[config.mk]
export PLATFORM = ihp-sg13g2
export DESIGN_NAME = platform_spawner
export DESIGN_NICKNAME = d
export VERILOG_FILES = /design/src/rtl/platform_pkg.sv /design/src/rtl/platform_candidate_check.sv /design/src/rtl/platform_spawner.sv
export SDC_FILE = /design/constraint.sdc
export NUM_CORES = 1
export LEC_CHECK = 0
export BUFFER_PORTS_ARGS = -buffer_cell sg13g2_buf_2
export CAP_MARGIN = 20
export CORE_ASPECT_RATIO = 1.75
export CORE_UTILIZATION = 52
export CTS_BUF_LIST = sg13g2_buf_8 sg13g2_buf_16
export DETAILED_ROUTE_END_ITERATION = 10
export GPL_ROUTABILITY_DRIVEN = 0
export GPL_TIMING_DRIVEN = 0
export MAX_ROUTING_LAYER = Metal4
export PLACE_DENSITY_LB_ADDON = 0.08
export SYNTH_ARGS = -nofsm -noshare
export SYNTH_HDL_FRONTEND = slang
export SYNTH_SLANG_ARGS = --single-unit
[constraint.sdc]
create_clock -name clk -period 1.88 [get_ports clk]
set_clock_uncertainty 0.1 [all_clocks]
set_input_delay 0.282 -clock clk [delete_from_list [all_inputs] [get_ports clk]]
set_output_delay 0.282 -clock clk [all_outputs]
set_load 0.02 [all_outputs]
[src/rtl/platform_pkg.sv]
// rtl/platform_pkg.sv - shared types, constants and kind mapping for the platform spawner
// Contents:
//   plat_kind_t     platform kind encoding
//   spawn_state_t   spawner FSM states
//   SCREEN_W_PX     default playfield width in pixels
//   PLAT_W_PX       default platform sprite width in pixels
//   kind_from_rnd   3 random bits -> kind (0-5 normal, 6 moving, 7 breaking)
package platform_pkg;

  typedef enum logic [1:0] {
    PLAT_NORMAL   = 2'd0,
    PLAT_MOVING   = 2'd1,
    PLAT_BREAKING = 2'd2
  } plat_kind_t;

  typedef enum logic [1:0] {
    S_IDLE   = 2'd0,
    S_SAMPLE = 2'd1,
    S_CHECK  = 2'd2,
    S_HOLD   = 2'd3
  } spawn_state_t;

  localparam int SCREEN_W_PX = 640;
  localparam int PLAT_W_PX   = 60;

  function automatic plat_kind_t kind_from_rnd(input logic [2:0] bits);
    case (bits)
      3'd6:    return PLAT_MOVING;
      3'd7:    return PLAT_BREAKING;
      default: return PLAT_NORMAL;
    endcase
  endfunction

endpackage

[src/rtl/platform_candidate_check.sv]
// rtl/platform_candidate_check.sv - combinational range/reachability check and kind demotion
// Ports:
//   cand_x      in   candidate left x
//   cand_kind   in   candidate kind
//   prev_x      in   left x of the previously accepted platform
//   prev_kind   in   kind of the previously accepted platform
//   accept      out  candidate fits on screen and is within reach of prev_x
//   final_kind  out  candidate kind after breaking-after-breaking demotion
module platform_candidate_check
  import platform_pkg::*;
#(
  parameter int SCREEN_W = platform_pkg::SCREEN_W_PX,
  parameter int PLAT_W   = platform_pkg::PLAT_W_PX,
  parameter int MAX_DX   = 200
) (
  input  logic [9:0]  cand_x,
  input  plat_kind_t  cand_kind,
  input  logic [9:0]  prev_x,
  input  plat_kind_t  prev_kind,
  output logic        accept,
  output plat_kind_t  final_kind
);

  localparam logic [9:0]  X_MAX  = 10'(SCREEN_W - PLAT_W);
  localparam logic [10:0] DX_MAX = 11'(MAX_DX);

  // Zero-extended to 11 bits so the signed difference cannot wrap.
  logic signed [10:0] diff;
  logic        [10:0] adiff;

  always_comb begin
    diff  = $signed({1'b0, cand_x}) - $signed({1'b0, prev_x});
    adiff = diff[10] ? 11'(-diff) : 11'(diff);
    accept = (cand_x <= X_MAX) && (adiff <= DX_MAX);
    // Two breaking platforms in a row would strand the player: demote, don't reject.
    if (cand_kind == PLAT_BREAKING && prev_kind == PLAT_BREAKING)
      final_kind = PLAT_NORMAL;
    else
      final_kind = cand_kind;
  end

endmodule

[src/rtl/platform_spawner.sv]
// rtl/platform_spawner.sv - turns random words into reachable platform descriptors
// Ports:
//   clk, rst             clock, synchronous active-low reset
//   rnd                  free-running 15-bit random word
//   req, req_y           platform request and its y row
//   req_ready            idle; a request is taken on this edge if req=1
//   plat_valid/ready     descriptor handshake towards the platform table
//   plat_x, plat_y       descriptor position
//   plat_kind            descriptor kind (plat_kind_t)
//   plat_fallback        descriptor came from the fallback path
module platform_spawner
  import platform_pkg::*;
#(
  parameter int SCREEN_W  = platform_pkg::SCREEN_W_PX,
  parameter int PLAT_W    = platform_pkg::PLAT_W_PX,
  parameter int MAX_DX    = 200,
  parameter int MAX_TRIES = 8,
  parameter int Y_W       = 10
) (
  input  logic           clk,
  input  logic           rst,
  input  logic [14:0]    rnd,
  input  logic           req,
  input  logic [Y_W-1:0] req_y,
  output logic           req_ready,
  output logic           plat_valid,
  input  logic           plat_ready,
  output logic [9:0]     plat_x,
  output logic [Y_W-1:0] plat_y,
  output logic [1:0]     plat_kind,
  output logic           plat_fallback
);

  localparam int          TRY_W  = $clog2(MAX_TRIES + 1);
  localparam logic [9:0]  X_HOME = 10'((SCREEN_W - PLAT_W) / 2);

  spawn_state_t      state;
  logic [TRY_W-1:0]  tries;
  logic [9:0]        cand_x;
  plat_kind_t        cand_kind;
  logic [9:0]        prev_x;
  plat_kind_t        prev_kind;
  logic              accept;
  plat_kind_t        final_kind;

  // rnd[11:10] carry no meaning for placement.
  logic unused_rnd;
  assign unused_rnd = ^rnd[11:10];

  platform_candidate_check #(
    .SCREEN_W (SCREEN_W),
    .PLAT_W   (PLAT_W),
    .MAX_DX   (MAX_DX)
  ) u_check (
    .cand_x     (cand_x),
    .cand_kind  (cand_kind),
    .prev_x     (prev_x),
    .prev_kind  (prev_kind),
    .accept     (accept),
    .final_kind (final_kind)
  );

  always_ff @(posedge clk) begin
    if (!rst) begin
      state         <= S_IDLE;
      req_ready     <= 1'b1;
      plat_valid    <= 1'b0;
      plat_x        <= '0;
      plat_y        <= '0;
      plat_kind     <= PLAT_NORMAL;
      plat_fallback <= 1'b0;
      tries         <= '0;
      cand_x        <= '0;
      cand_kind     <= PLAT_NORMAL;
      prev_x        <= X_HOME;
      prev_kind     <= PLAT_NORMAL;
    end else begin
      case (state)
        S_IDLE: begin
          if (req) begin
            plat_y    <= req_y;
            tries     <= '0;
            req_ready <= 1'b0;
            state     <= S_SAMPLE;
          end
        end
        S_SAMPLE: begin
          cand_x    <= rnd[9:0];
          cand_kind <= kind_from_rnd(rnd[14:12]);
          tries     <= tries + 1'b1;
          state     <= S_CHECK;
        end
        S_CHECK: begin
          if (accept) begin
            plat_x        <= cand_x;
            plat_kind     <= final_kind;
            plat_fallback <= 1'b0;
            plat_valid    <= 1'b1;
            state         <= S_HOLD;
          end else if (tries == TRY_W'(MAX_TRIES)) begin
            // Out of attempts: stack directly on the previous platform, always reachable.
            plat_x        <= prev_x;
            plat_kind     <= PLAT_NORMAL;
            plat_fallback <= 1'b1;
            plat_valid    <= 1'b1;
            state         <= S_HOLD;
          end else begin
            state <= S_SAMPLE;
          end
        end
        S_HOLD: begin
          if (plat_ready) begin
            prev_x     <= plat_x;
            prev_kind  <= plat_kind_t'(plat_kind);
            plat_valid <= 1'b0;
            req_ready  <= 1'b1;
            state      <= S_IDLE;
          end
        end
        default: state <= S_IDLE;
      endcase
    end
  end

endmodule

==> results.sh, run 1 <==
export IMPL_final_common_cell="buf_1"
export IMPL_ys_warnings_count=1
export IMPL_grt_overflow=0
export IMPL_die_area_sq_um=21090
export IMPL_dpl_worst_slack_ns=-0.6135
export IMPL_worstPathCellList="buf_2 > nor2b_2 > a221oi_1 > buf_2 > o21ai_1 > buf_2 > a21oi_2 > o21ai_1 > a221oi_1 > nor4_2 > buf_1 > mux2_2 > buf_8 > buf_16 > and3_1 > nor4_2"
export IMPL_cp_start_kind="flop"
export IMPL_vias=3397
export IMPL_start_util=0.5399
export IMPL_min_to="cand_x[6]$_SDFFE_PN0P_"
export IMPL_p_leak_nw=252.1
export IMPL_die_width_microns=117.5
export IMPL_synth_xor_area_frac=0.004684
export IMPL_drive_gt1_frac=0.2127
export IMPL_final_antenna_net_count=0
export IMPL_rsz0062_at_grt="yes"
export IMPL_status="finished, violations left"
export IMPL_antenna_cells=0
export IMPL_setup_viol=15
export IMPL_syn_mean_instance_area_sq_um=15.01
export IMPL_synth_cells=413
export IMPL_holdCritPathClass="primary input to flop"
export IMPL_crit_path_frequent_cell="buf_2"
export IMPL_drt_wl_total_microns=13560
export IMPL_num_tap_cells=0
export IMPL_regToRegSetupSlack_ns=-0.40
export IMPL_grt_use_total=0.1273
export IMPL_mostFrequentLayoutCells="buf_1 (72), buf_2 (56), tiehi (55)"
export IMPL_drv_fanout=0
export IMPL_fin_nets=621
export IMPL_cellPowerDensity_nw_per_um2=337.7
export IMPL_fin_ws_ns=-0.4046
export IMPL_yosysSeqAreaShare=0.4347
export IMPL_hold_start="rnd[6]"
export IMPL_violations="setup timing"
export IMPL_synth_compound_area_frac=0.1273
export IMPL_cap_violations=0
export IMPL_relSlewSlack=0.8872
export IMPL_critPathMaxFanout=8
export IMPL_numCtsBuffers=9
export IMPL_setup_worst_path_end_class="flop"
export IMPL_post_route_util=0.7013
export IMPL_synth_area_sq_um=6198
export IMPL_critPathTopFamily="buffers and inverters"
export IMPL_detail_route_first_pass_iterations=4
export IMPL_ys_ff_latch=55
export IMPL_syn2layout_area_growth_pct=29.89
export IMPL_hold_viol=0
export IMPL_arrival_ns=2.21
export IMPL_slowest_delay_ns=0.20
export IMPL_tightestPinTransition_ns=0.2828
export IMPL_cts_tree="done"
export IMPL_h_tree_depth=3
export IMPL_root_buffer="buf_8"
export IMPL_cts_sinks=55
export IMPL_path_class="flop to flop"
export IMPL_muxShareOfSynthArea=0.04099
export IMPL_reg2reg_from="cand_x[1]$_SDFFE_PN0P_"
export IMPL_avgRoutedWirePerCell_microns=22.71
export IMPL_drt_iter0_markers=228
export IMPL_synth_comb_area_leader="simple AND/OR/NAND/NOR gates"
export IMPL_place_hpwl_microns=10250
export IMPL_ir_worst_vdd_v=0.002313
export IMPL_r2r_cells=16
export IMPL_clockBufferDepth=2
export IMPL_grt_pass1_wl_microns=21280
export IMPL_grt_max_degree=9
export IMPL_cts_clk_slew_worst_paths_ns=0.03
export IMPL_synthDistinctLibCells=32
export IMPL_cp_startpoint="cand_x[1]$_SDFFE_PN0P_"
export IMPL_period_share=1.215
export IMPL_crit_buf_inv=6
export IMPL_ios=54
export IMPL_drv_slew=0
export IMPL_post_route_drc_count=0
export IMPL_post_route_min_period_ns=2.285
export IMPL_required_ns=1.81
export IMPL_core_sq_um=11480
export IMPL_slowest_stage="dfrbpq_2"
export IMPL_antenna_found_initial=0
export IMPL_grt_pass1_vias=3316
export IMPL_reg2reg_to="plat_x[3]$_SDFFE_PN0P_"
export IMPL_die_h_microns=179.4
export IMPL_hold_buffers=0
export IMPL_std_cell_rows=37
export IMPL_synth_simple_area_share=0.3481
export IMPL_worstSkewPairLatency_ns=0.17
export IMPL_io_buffer_count=50
export IMPL_avgViaCountPerCell=5.690
export IMPL_hold_depth=3
export IMPL_fmax_mhz=437.7
## cells by family (layout without fill, tap and decap cells)
group / after synthesis / count (layout)
buf+inv: 37 / 167
other cells: 1 / 55
compound gates: 77 / 77
flops: 55 / 55
simple gates: 227 / 227
mux: 14 / 14
xor+xnor: 2 / 2
## state kept, by name, indices dropped and copies added, names as in the netlist
name	count
plat_valid	1
plat_x	10
plat_fallback	1
req_ready	1
cand_kind	2
state	2
plat_y	10
plat_kind	2
tries	4
cand_x	10
prev_kind	2
prev_x	10
## cell usage after synthesis (all sizes together)
master / instances / area share
nand2b: 27 / 0.040
a221oi: 5 / 0.012
nor2b: 28 / 0.046
nand3: 14 / 0.020
o21ai: 19 / 0.028
and4: 1 / 0.0023
buf: 23 / 0.031
a21o: 10 / 0.020
a21oi: 37 / 0.057
and3: 7 / 0.014
nand3b: 2 / 0.0041
or2: 3 / 0.0044
nor3: 19 / 0.028
xnor2: 2 / 0.0047
tiehi: 1 / 0.0012
or3: 1 / 0.0020
mux2: 14 / 0.041
inv: 14 / 0.012
dfrbpq: 55 / 0.43
or4: 2 / 0.0047
nor2: 36 / 0.043
and2: 18 / 0.026
nand2: 45 / 0.053
nor4: 15 / 0.044
nand4: 9 / 0.016
a22oi: 6 / 0.011
## power by group
part	internal, W	switching [W]
Sequential	0.00163	0.0000264
Combinational	0.000189	0.000213
Clock	0.000364	0.000294
Total	0.00219	0.000533
## worst max-delay path by stage
stage / endpoint / slack, ns / cells after the start
2_1_floorplan: plat_kind[1]$_SDFFE_PN0P_ / -0.04 / 12
3_3_place_gp: plat_x[3]$_SDFFE_PN0P_ / -0.34 / 13
3_5_place_dp: plat_x[3]$_SDFFE_PN0P_ / -0.61 / 15
4_1_cts: plat_x[3]$_SDFFE_PN0P_ / -0.29 / 15
5_1_grt: plat_x[3]$_SDFFE_PN0P_ / -0.55 / 16
6_report: plat_x[3]$_SDFFE_PN0P_ / -0.40 / 16
## metrics by stage
stage	cells	setup TNS, ns	hold WS [ns]	power [W]	cell area (sq um)
2_1_floorplan	467	-0.4478	0.1954	0.001880	6592
3_3_place_gp	517	-4.243	0.1925	0.001965	7045
3_5_place_dp	539	-6.749	0.1939	0.001990	7205
4_1_cts	591	-3.378	0.1596	0.002709	7943
5_1_grt	597	-7.569	0.1604	0.002815	8050
6_report	597	-5.365	0.1728	0.002718	8050
## layout make-up
cell class	count	area, sq um
sequential	55	2703
multi-input combinational	320	3362
clock inverter	7	38.10
inverter	14	76.20
fill	586	3429
clock buffer	9	212.3
buffer	21	185.1
tie	55	399.2
timing repair buffer	116	1074
## metal layers
metal   routed length, microns  up-vias  track usage
Metal1                       -     1781            -
Metal2                    7712     1466       0.2724
Metal3                    4591      150       0.1075
Metal4                    1254        0     0.009193
Metal5                       0        -            -
## worst register-to-register path, stage by stage (launching register included)
cell and delay, ns:
dfrbpq_2 0.20, buf_2 0.09, nor2b_2 0.07, a221oi_1 0.05, buf_2 0.11, o21ai_1 0.12
buf_2 0.12, a21oi_2 0.11, o21ai_1 0.15, a221oi_1 0.12, nor4_2 0.20, buf_1 0.12
mux2_2 0.20, buf_8 0.09, buf_16 0.07, and3_1 0.09, nor4_2 0.13
## what timing repair did
item,CTS,global route
pin swaps,25,17
setup buffers,38,9
endpoints found under the setup margin,15,15
gates resized for setup,38,12
(Power assumes the default switching activity.)
==> run 2, diff against run 1 <==
Settings changed: RECOVER_POWER set to 50.
==> results.sh, run 2 (synthesis results as in run 1) <==
export IMPL_die_h_microns=179.4
export IMPL_slowest_stage="dfrbpq_2"
export IMPL_relSlewSlack=0.8896
export IMPL_drv_slew=0
export IMPL_die_area_sq_um=21090
export IMPL_num_tap_cells=0
export IMPL_syn2layout_area_growth_pct=29.16
export IMPL_grt_use_total=0.1273
export IMPL_final_common_cell="buf_1"
export IMPL_fin_ws_ns=-0.4072
export IMPL_drv_fanout=0
export IMPL_fin_nets=621
export IMPL_required_ns=1.81
export IMPL_hold_buffers=0
export IMPL_numCtsBuffers=9
export IMPL_period_share=1.217
export IMPL_avgViaCountPerCell=5.752
export IMPL_rsz0062_at_grt="yes"
export IMPL_hold_viol=0
export IMPL_die_width_microns=117.5
export IMPL_grt_overflow=0
export IMPL_vias=3434
export IMPL_setup_tns_ns=-5.392
export IMPL_ir_worst_vdd_v=0.002369
export IMPL_io_buffer_count=50
export IMPL_arrival_ns=2.22
export IMPL_p_total_w=0.002716
export IMPL_post_route_drc_count=0
export IMPL_place_hpwl_microns=10250
export IMPL_cts_clk_slew_worst_paths_ns=0.03
export IMPL_std_cell_rows=37
export IMPL_crit_buf_inv=6
export IMPL_tightestPinTransition_ns=0.2769
export IMPL_cts_sinks=55
export IMPL_fin_cells=597
export IMPL_status="finished, violations left"
export IMPL_ios=54
export IMPL_hold_start="rnd[6]"
export IMPL_cp_start_kind="flop"
export IMPL_worstSkewPairLatency_ns=0.18
export IMPL_root_buffer="buf_8"
export IMPL_cellPowerDensity_nw_per_um2=339.3
export IMPL_cap_violations=0
export IMPL_crit_path_frequent_cell="buf_2"
export IMPL_setup_worst_path_end_class="flop"
export IMPL_final_antenna_net_count=0
export IMPL_p_leak_nw=251.9
export IMPL_slowest_delay_ns=0.20
export IMPL_post_route_min_period_ns=2.287
export IMPL_start_util=0.5399
export IMPL_antenna_cells=0
export IMPL_setup_viol=15
export IMPL_drt_wl_total_microns=13560
export IMPL_holdCritPathClass="primary input to flop"
export IMPL_worstPathCellList="buf_2 > nor2b_2 > a221oi_1 > buf_2 > o21ai_1 > buf_2 > a21oi_2 > o21ai_1 > a221oi_1 > nor4_2 > buf_1 > mux2_2 > buf_8 > buf_16 > and3_1 > nor4_2"
export IMPL_reg2reg_from="cand_x[1]$_SDFFE_PN0P_"
export IMPL_cp_startpoint="cand_x[1]$_SDFFE_PN0P_"
export IMPL_h_tree_depth=3
export IMPL_detail_route_first_pass_iterations=4
export IMPL_fmax_mhz=437.2
export IMPL_mostFrequentLayoutCells="buf_1 (97), tiehi (55), dfrbpq_1 (50)"
export IMPL_path_class="flop to flop"
export IMPL_avgRoutedWirePerCell_microns=22.72
export IMPL_core_sq_um=11480
export IMPL_critPathTopFamily="buffers and inverters"
export IMPL_antenna_found_initial=0
export IMPL_cts_tree="done"
export IMPL_drive_gt1_frac=0.1709
export IMPL_clockBufferDepth=2
export IMPL_grt_pass1_vias=3316
export IMPL_grt_pass1_wl_microns=21280
export IMPL_drt_iter0_markers=230
export IMPL_violations="setup timing"
export IMPL_grt_max_degree=9
export IMPL_numPlacedInstances=539
export IMPL_critPathMaxFanout=8
==> run 2: cell types whose count changed in the layout (fill, tap and decap cells not counted) <==
cell,before,now
buf_1,72,97
buf_2,56,31
==> run 2: metal layers <==
metal / vias up / track usage / wire, microns
Metal3: 166 / 0.1075 / 4582
Metal5: - / - / 0
Metal4: 0 / 0.009193 / 1341
Metal2: 1485 / 0.2724 / 7638
Metal1: 1783 / - / -
==> run 2: power by group <==
part | internal [W] | switching [W] | total, W
combinational | 0.000185 | 0.000213 | 0.000398
sequential | 0.00163 | 0.0000262 | 0.00166
clock | 0.000364 | 0.000296 | 0.000661
==> run 2: worst register-to-register path: stages (launching register included) <==
cell	delay, ns
dfrbpq_2	0.20
buf_2	0.09
nor2b_2	0.07
a221oi_1	0.05
buf_2	0.11
o21ai_1	0.12
buf_2	0.12
a21oi_2	0.11
o21ai_1	0.14
a221oi_1	0.12
nor4_2	0.20
buf_1	0.12
mux2_2	0.20
buf_8	0.09
buf_16	0.07
and3_1	0.09
nor4_2	0.13
==> run 2: through the flow <==
stage	util	setup slack (ns)	area [sq um]	hold slack [ns]
6_report	0.6973	-0.4072	8005	0.1711
3_3_place_gp	0.6137	-0.3436	7045	0.1925
4_1_cts	0.6920	-0.2856	7943	0.1596
3_5_place_dp	0.6276	-0.6135	7205	0.1939
5_1_grt	0.6973	-0.5482	8005	0.1604
2_1_floorplan	-	-0.04030	6592	0.1954
==> run 2: repair_timing <==
| action | CTS | global route |
|---|---|---|
| cloned | 0 | 0 |
| endpoints found under the setup margin | 15 | 15 |
| resized for setup | 38 | 12 |
| pin swaps | 25 | 17 |
| setup buffers | 38 | 9 |
==> run 2: cell type report <==
cell class / count / area [sq um]
clock buffers: 9 / 212.3
plain buffers: 21 / 185.1
repair buffers: 116 / 1029
flip-flops and latches: 55 / 2703
clock inverters: 7 / 38.10
fillers: 598 / 3475
tie cells: 55 / 399.2
inverters: 14 / 76.20
multi-input cells: 320 / 3362
==> run 2: final timing paths <==
kind / end / slack, ns / cells after the start
min reg2reg: plat_valid$_SDFFE_PN0P_ / 0.20 / 2
max reg2reg: plat_x[3]$_SDFFE_PN0P_ / -0.41 / 16
max: plat_x[3]$_SDFFE_PN0P_ / -0.41 / 16
min: cand_x[6]$_SDFFE_PN0P_ / 0.17 / 3
==> run 3, diff against run 2 <==
Settings changed: CORE_ASPECT_RATIO 1.75 to 2.
==> results.sh, run 3 (synthesis results as in run 1) <==
export IMPL_vias=3392
export IMPL_detail_route_first_pass_iterations=4
export IMPL_hold_buffers=0
export IMPL_avgRoutedWirePerCell_microns=23.66
export IMPL_swShare=0.1989
export IMPL_grt_max_degree=9
export IMPL_cellPowerDensity_nw_per_um2=340.5
export IMPL_rsz0062_at_grt="yes"
export IMPL_required_ns=1.82
export IMPL_grt_pass1_vias=3458
export IMPL_relSlewSlack=0.8874
export IMPL_io_buffer_count=50
export IMPL_drt_wl_total_microns=13890
export IMPL_h_tree_depth=3
export IMPL_critPathMaxFanout=8
export IMPL_fin_ws_ns=-0.3457
export IMPL_wirelength_metal2_microns=8408
export IMPL_clockBufferDepth=2
export IMPL_post_route_drc_count=0
export IMPL_post_route_min_period_ns=2.226
export IMPL_drive_gt1_frac=0.1874
export IMPL_metal4_length_microns=930
export IMPL_arrival_ns=2.16
export IMPL_drv_fanout=0
export IMPL_syn2layout_area_growth_pct=28.72
export IMPL_cp_start_kind="flop"
export IMPL_final_antenna_net_count=0
export IMPL_place_hpwl_microns=10760
export IMPL_numPlacedInstances=539
export IMPL_fin_cells=587
export IMPL_drt_iter0_markers=276
export IMPL_std_cell_rows=40
export IMPL_post_route_util=0.6870
export IMPL_internal_power_w=0.002176
export IMPL_path_class="flop to flop"
export IMPL_status="finished, violations left"
export IMPL_tightestPinTransition_ns=0.2823
export IMPL_hold_viol=0
export IMPL_fin_nets=611
export IMPL_numCtsBuffers=9
export IMPL_grt_overflow=0
export IMPL_die_width_microns=112.2
export IMPL_power_share_sequential=0.610
export IMPL_p_leak_nw=261.8
export IMPL_violations="setup timing"
export IMPL_avgViaCountPerCell=5.779
export IMPL_ios=54
export IMPL_die_area_sq_um=21250
export IMPL_period_share=1.184
export IMPL_fmax_mhz=449.3
export IMPL_antenna_cells=0
export IMPL_die_h_microns=189.4
export IMPL_cap_violations=0
export IMPL_worstSkewPairLatency_ns=0.18
export IMPL_antenna_found_initial=0
export IMPL_grt_use_total=0.1342
export IMPL_metal3_length_microns=4549
export IMPL_num_tap_cells=0
export IMPL_holdCritPathClass="primary input to flop"
export IMPL_cts_clk_slew_worst_paths_ns=0.03
export IMPL_r2r_cells=15
export IMPL_final_common_cell="buf_1"
export IMPL_p_clk_frac=0.245
export IMPL_core_sq_um=11610
export IMPL_drv_slew=0
export IMPL_cts_sinks=55
export IMPL_setup_viol=15
export IMPL_comb_power_share=0.145
export IMPL_root_buffer="buf_8"
export IMPL_p_switching_w=0.0005402
export IMPL_setup_worst_path_end_class="flop"
export IMPL_cts_tree="done"
export IMPL_mostFrequentLayoutCells="buf_1 (82), tiehi (55), dfrbpq_1 (48)"
export IMPL_hold_depth=3
export IMPL_start_util=0.5337
export IMPL_ir_worst_vdd_v=0.006517
export IMPL_grt_pass1_wl_microns=22760
[run 3: layout make-up]
class	instances	area (sq um)
Buffer	23	199.6
Clock buffer	9	212.3
Clock inverter	7	38.10
Fill cell	612	3634
Inverter	14	76.20
Multi-Input combinational cell	320	3380
Sequential cell	55	2707
Tie cell	55	399.2
Timing Repair Buffer	104	965.3
[run 3: metrics by stage]
step / TNS (ns) / worst slack [ns] / hold slack (ns) / area, sq um / power, W
global route: -7.186 / -0.4999 / 0.1590 / 7978 / 0.002817
detailed placement: -7.277 / -0.6525 / 0.1966 / 7205 / 0.001992
global placement: -4.817 / -0.3816 / 0.1903 / 7045 / 0.001967
finish: -4.660 / -0.3457 / 0.1721 / 7978 / 0.002717
CTS: -4.003 / -0.2885 / 0.1577 / 7918 / 0.002714
floorplan: -0.4478 / -0.04030 / 0.1954 / 6592 / 0.001880
[run 3: worst paths after layout]
| path | startpoint | to | slack (ns) |
|---|---|---|---|
| setup / recovery | prev_x[0]$_SDFFE_PN0P_ | plat_x[4]$_SDFFE_PN0P_ | -0.35 |
| hold / removal | req_y[4] | plat_y[4]$_SDFFE_PN0P_ | 0.17 |
| setup reg to reg | prev_x[0]$_SDFFE_PN0P_ | plat_x[4]$_SDFFE_PN0P_ | -0.35 |
| hold reg to reg | plat_y[3]$_SDFFE_PN0P_ | plat_y[3]$_SDFFE_PN0P_ | 0.20 |
[run 3: per-layer routing]
metal   track usage  share of wire  vias to the layer above
Metal1            -              -                     1766
Metal2       0.2836           0.61                     1512
Metal3       0.1131           0.33                      114
Metal5            -              0                        -
Metal4      0.01162          0.067                        0
[run 3: worst max-delay path, cell delays in order (launching register included)]
cell	delay (ns)
dfrbpq_2	0.19
nor2b_2	0.12
a221oi_1	0.08
buf_2	0.11
o21ai_1	0.13
buf_2	0.12
a21oi_2	0.09
o21ai_1	0.13
a221oi_1	0.12
nor4_2	0.20
buf_1	0.12
mux2_2	0.20
buf_8	0.09
buf_16	0.07
and3_1	0.09
nor4_2	0.13
[run 3: power groups by stage]
stage / logic (W) / clock network [W] / registers (W)
2_1_floorplan: 0.000202 / 0 / 0.00168
3_3_place_gp: 0.000295 / 0 / 0.00167
3_5_place_dp: 0.000320 / 0 / 0.00167
4_1_cts: 0.000382 / 0.000674 / 0.00166
5_1_grt: 0.000433 / 0.000722 / 0.00166
6_report: 0.000393 / 0.000666 / 0.00166
[run 3: what timing repair did]
item	in CTS	in global routing
gates resized for setup	41	17
setup buffers	31	2
pin swaps	24	20
setup endpoints to repair	15	15
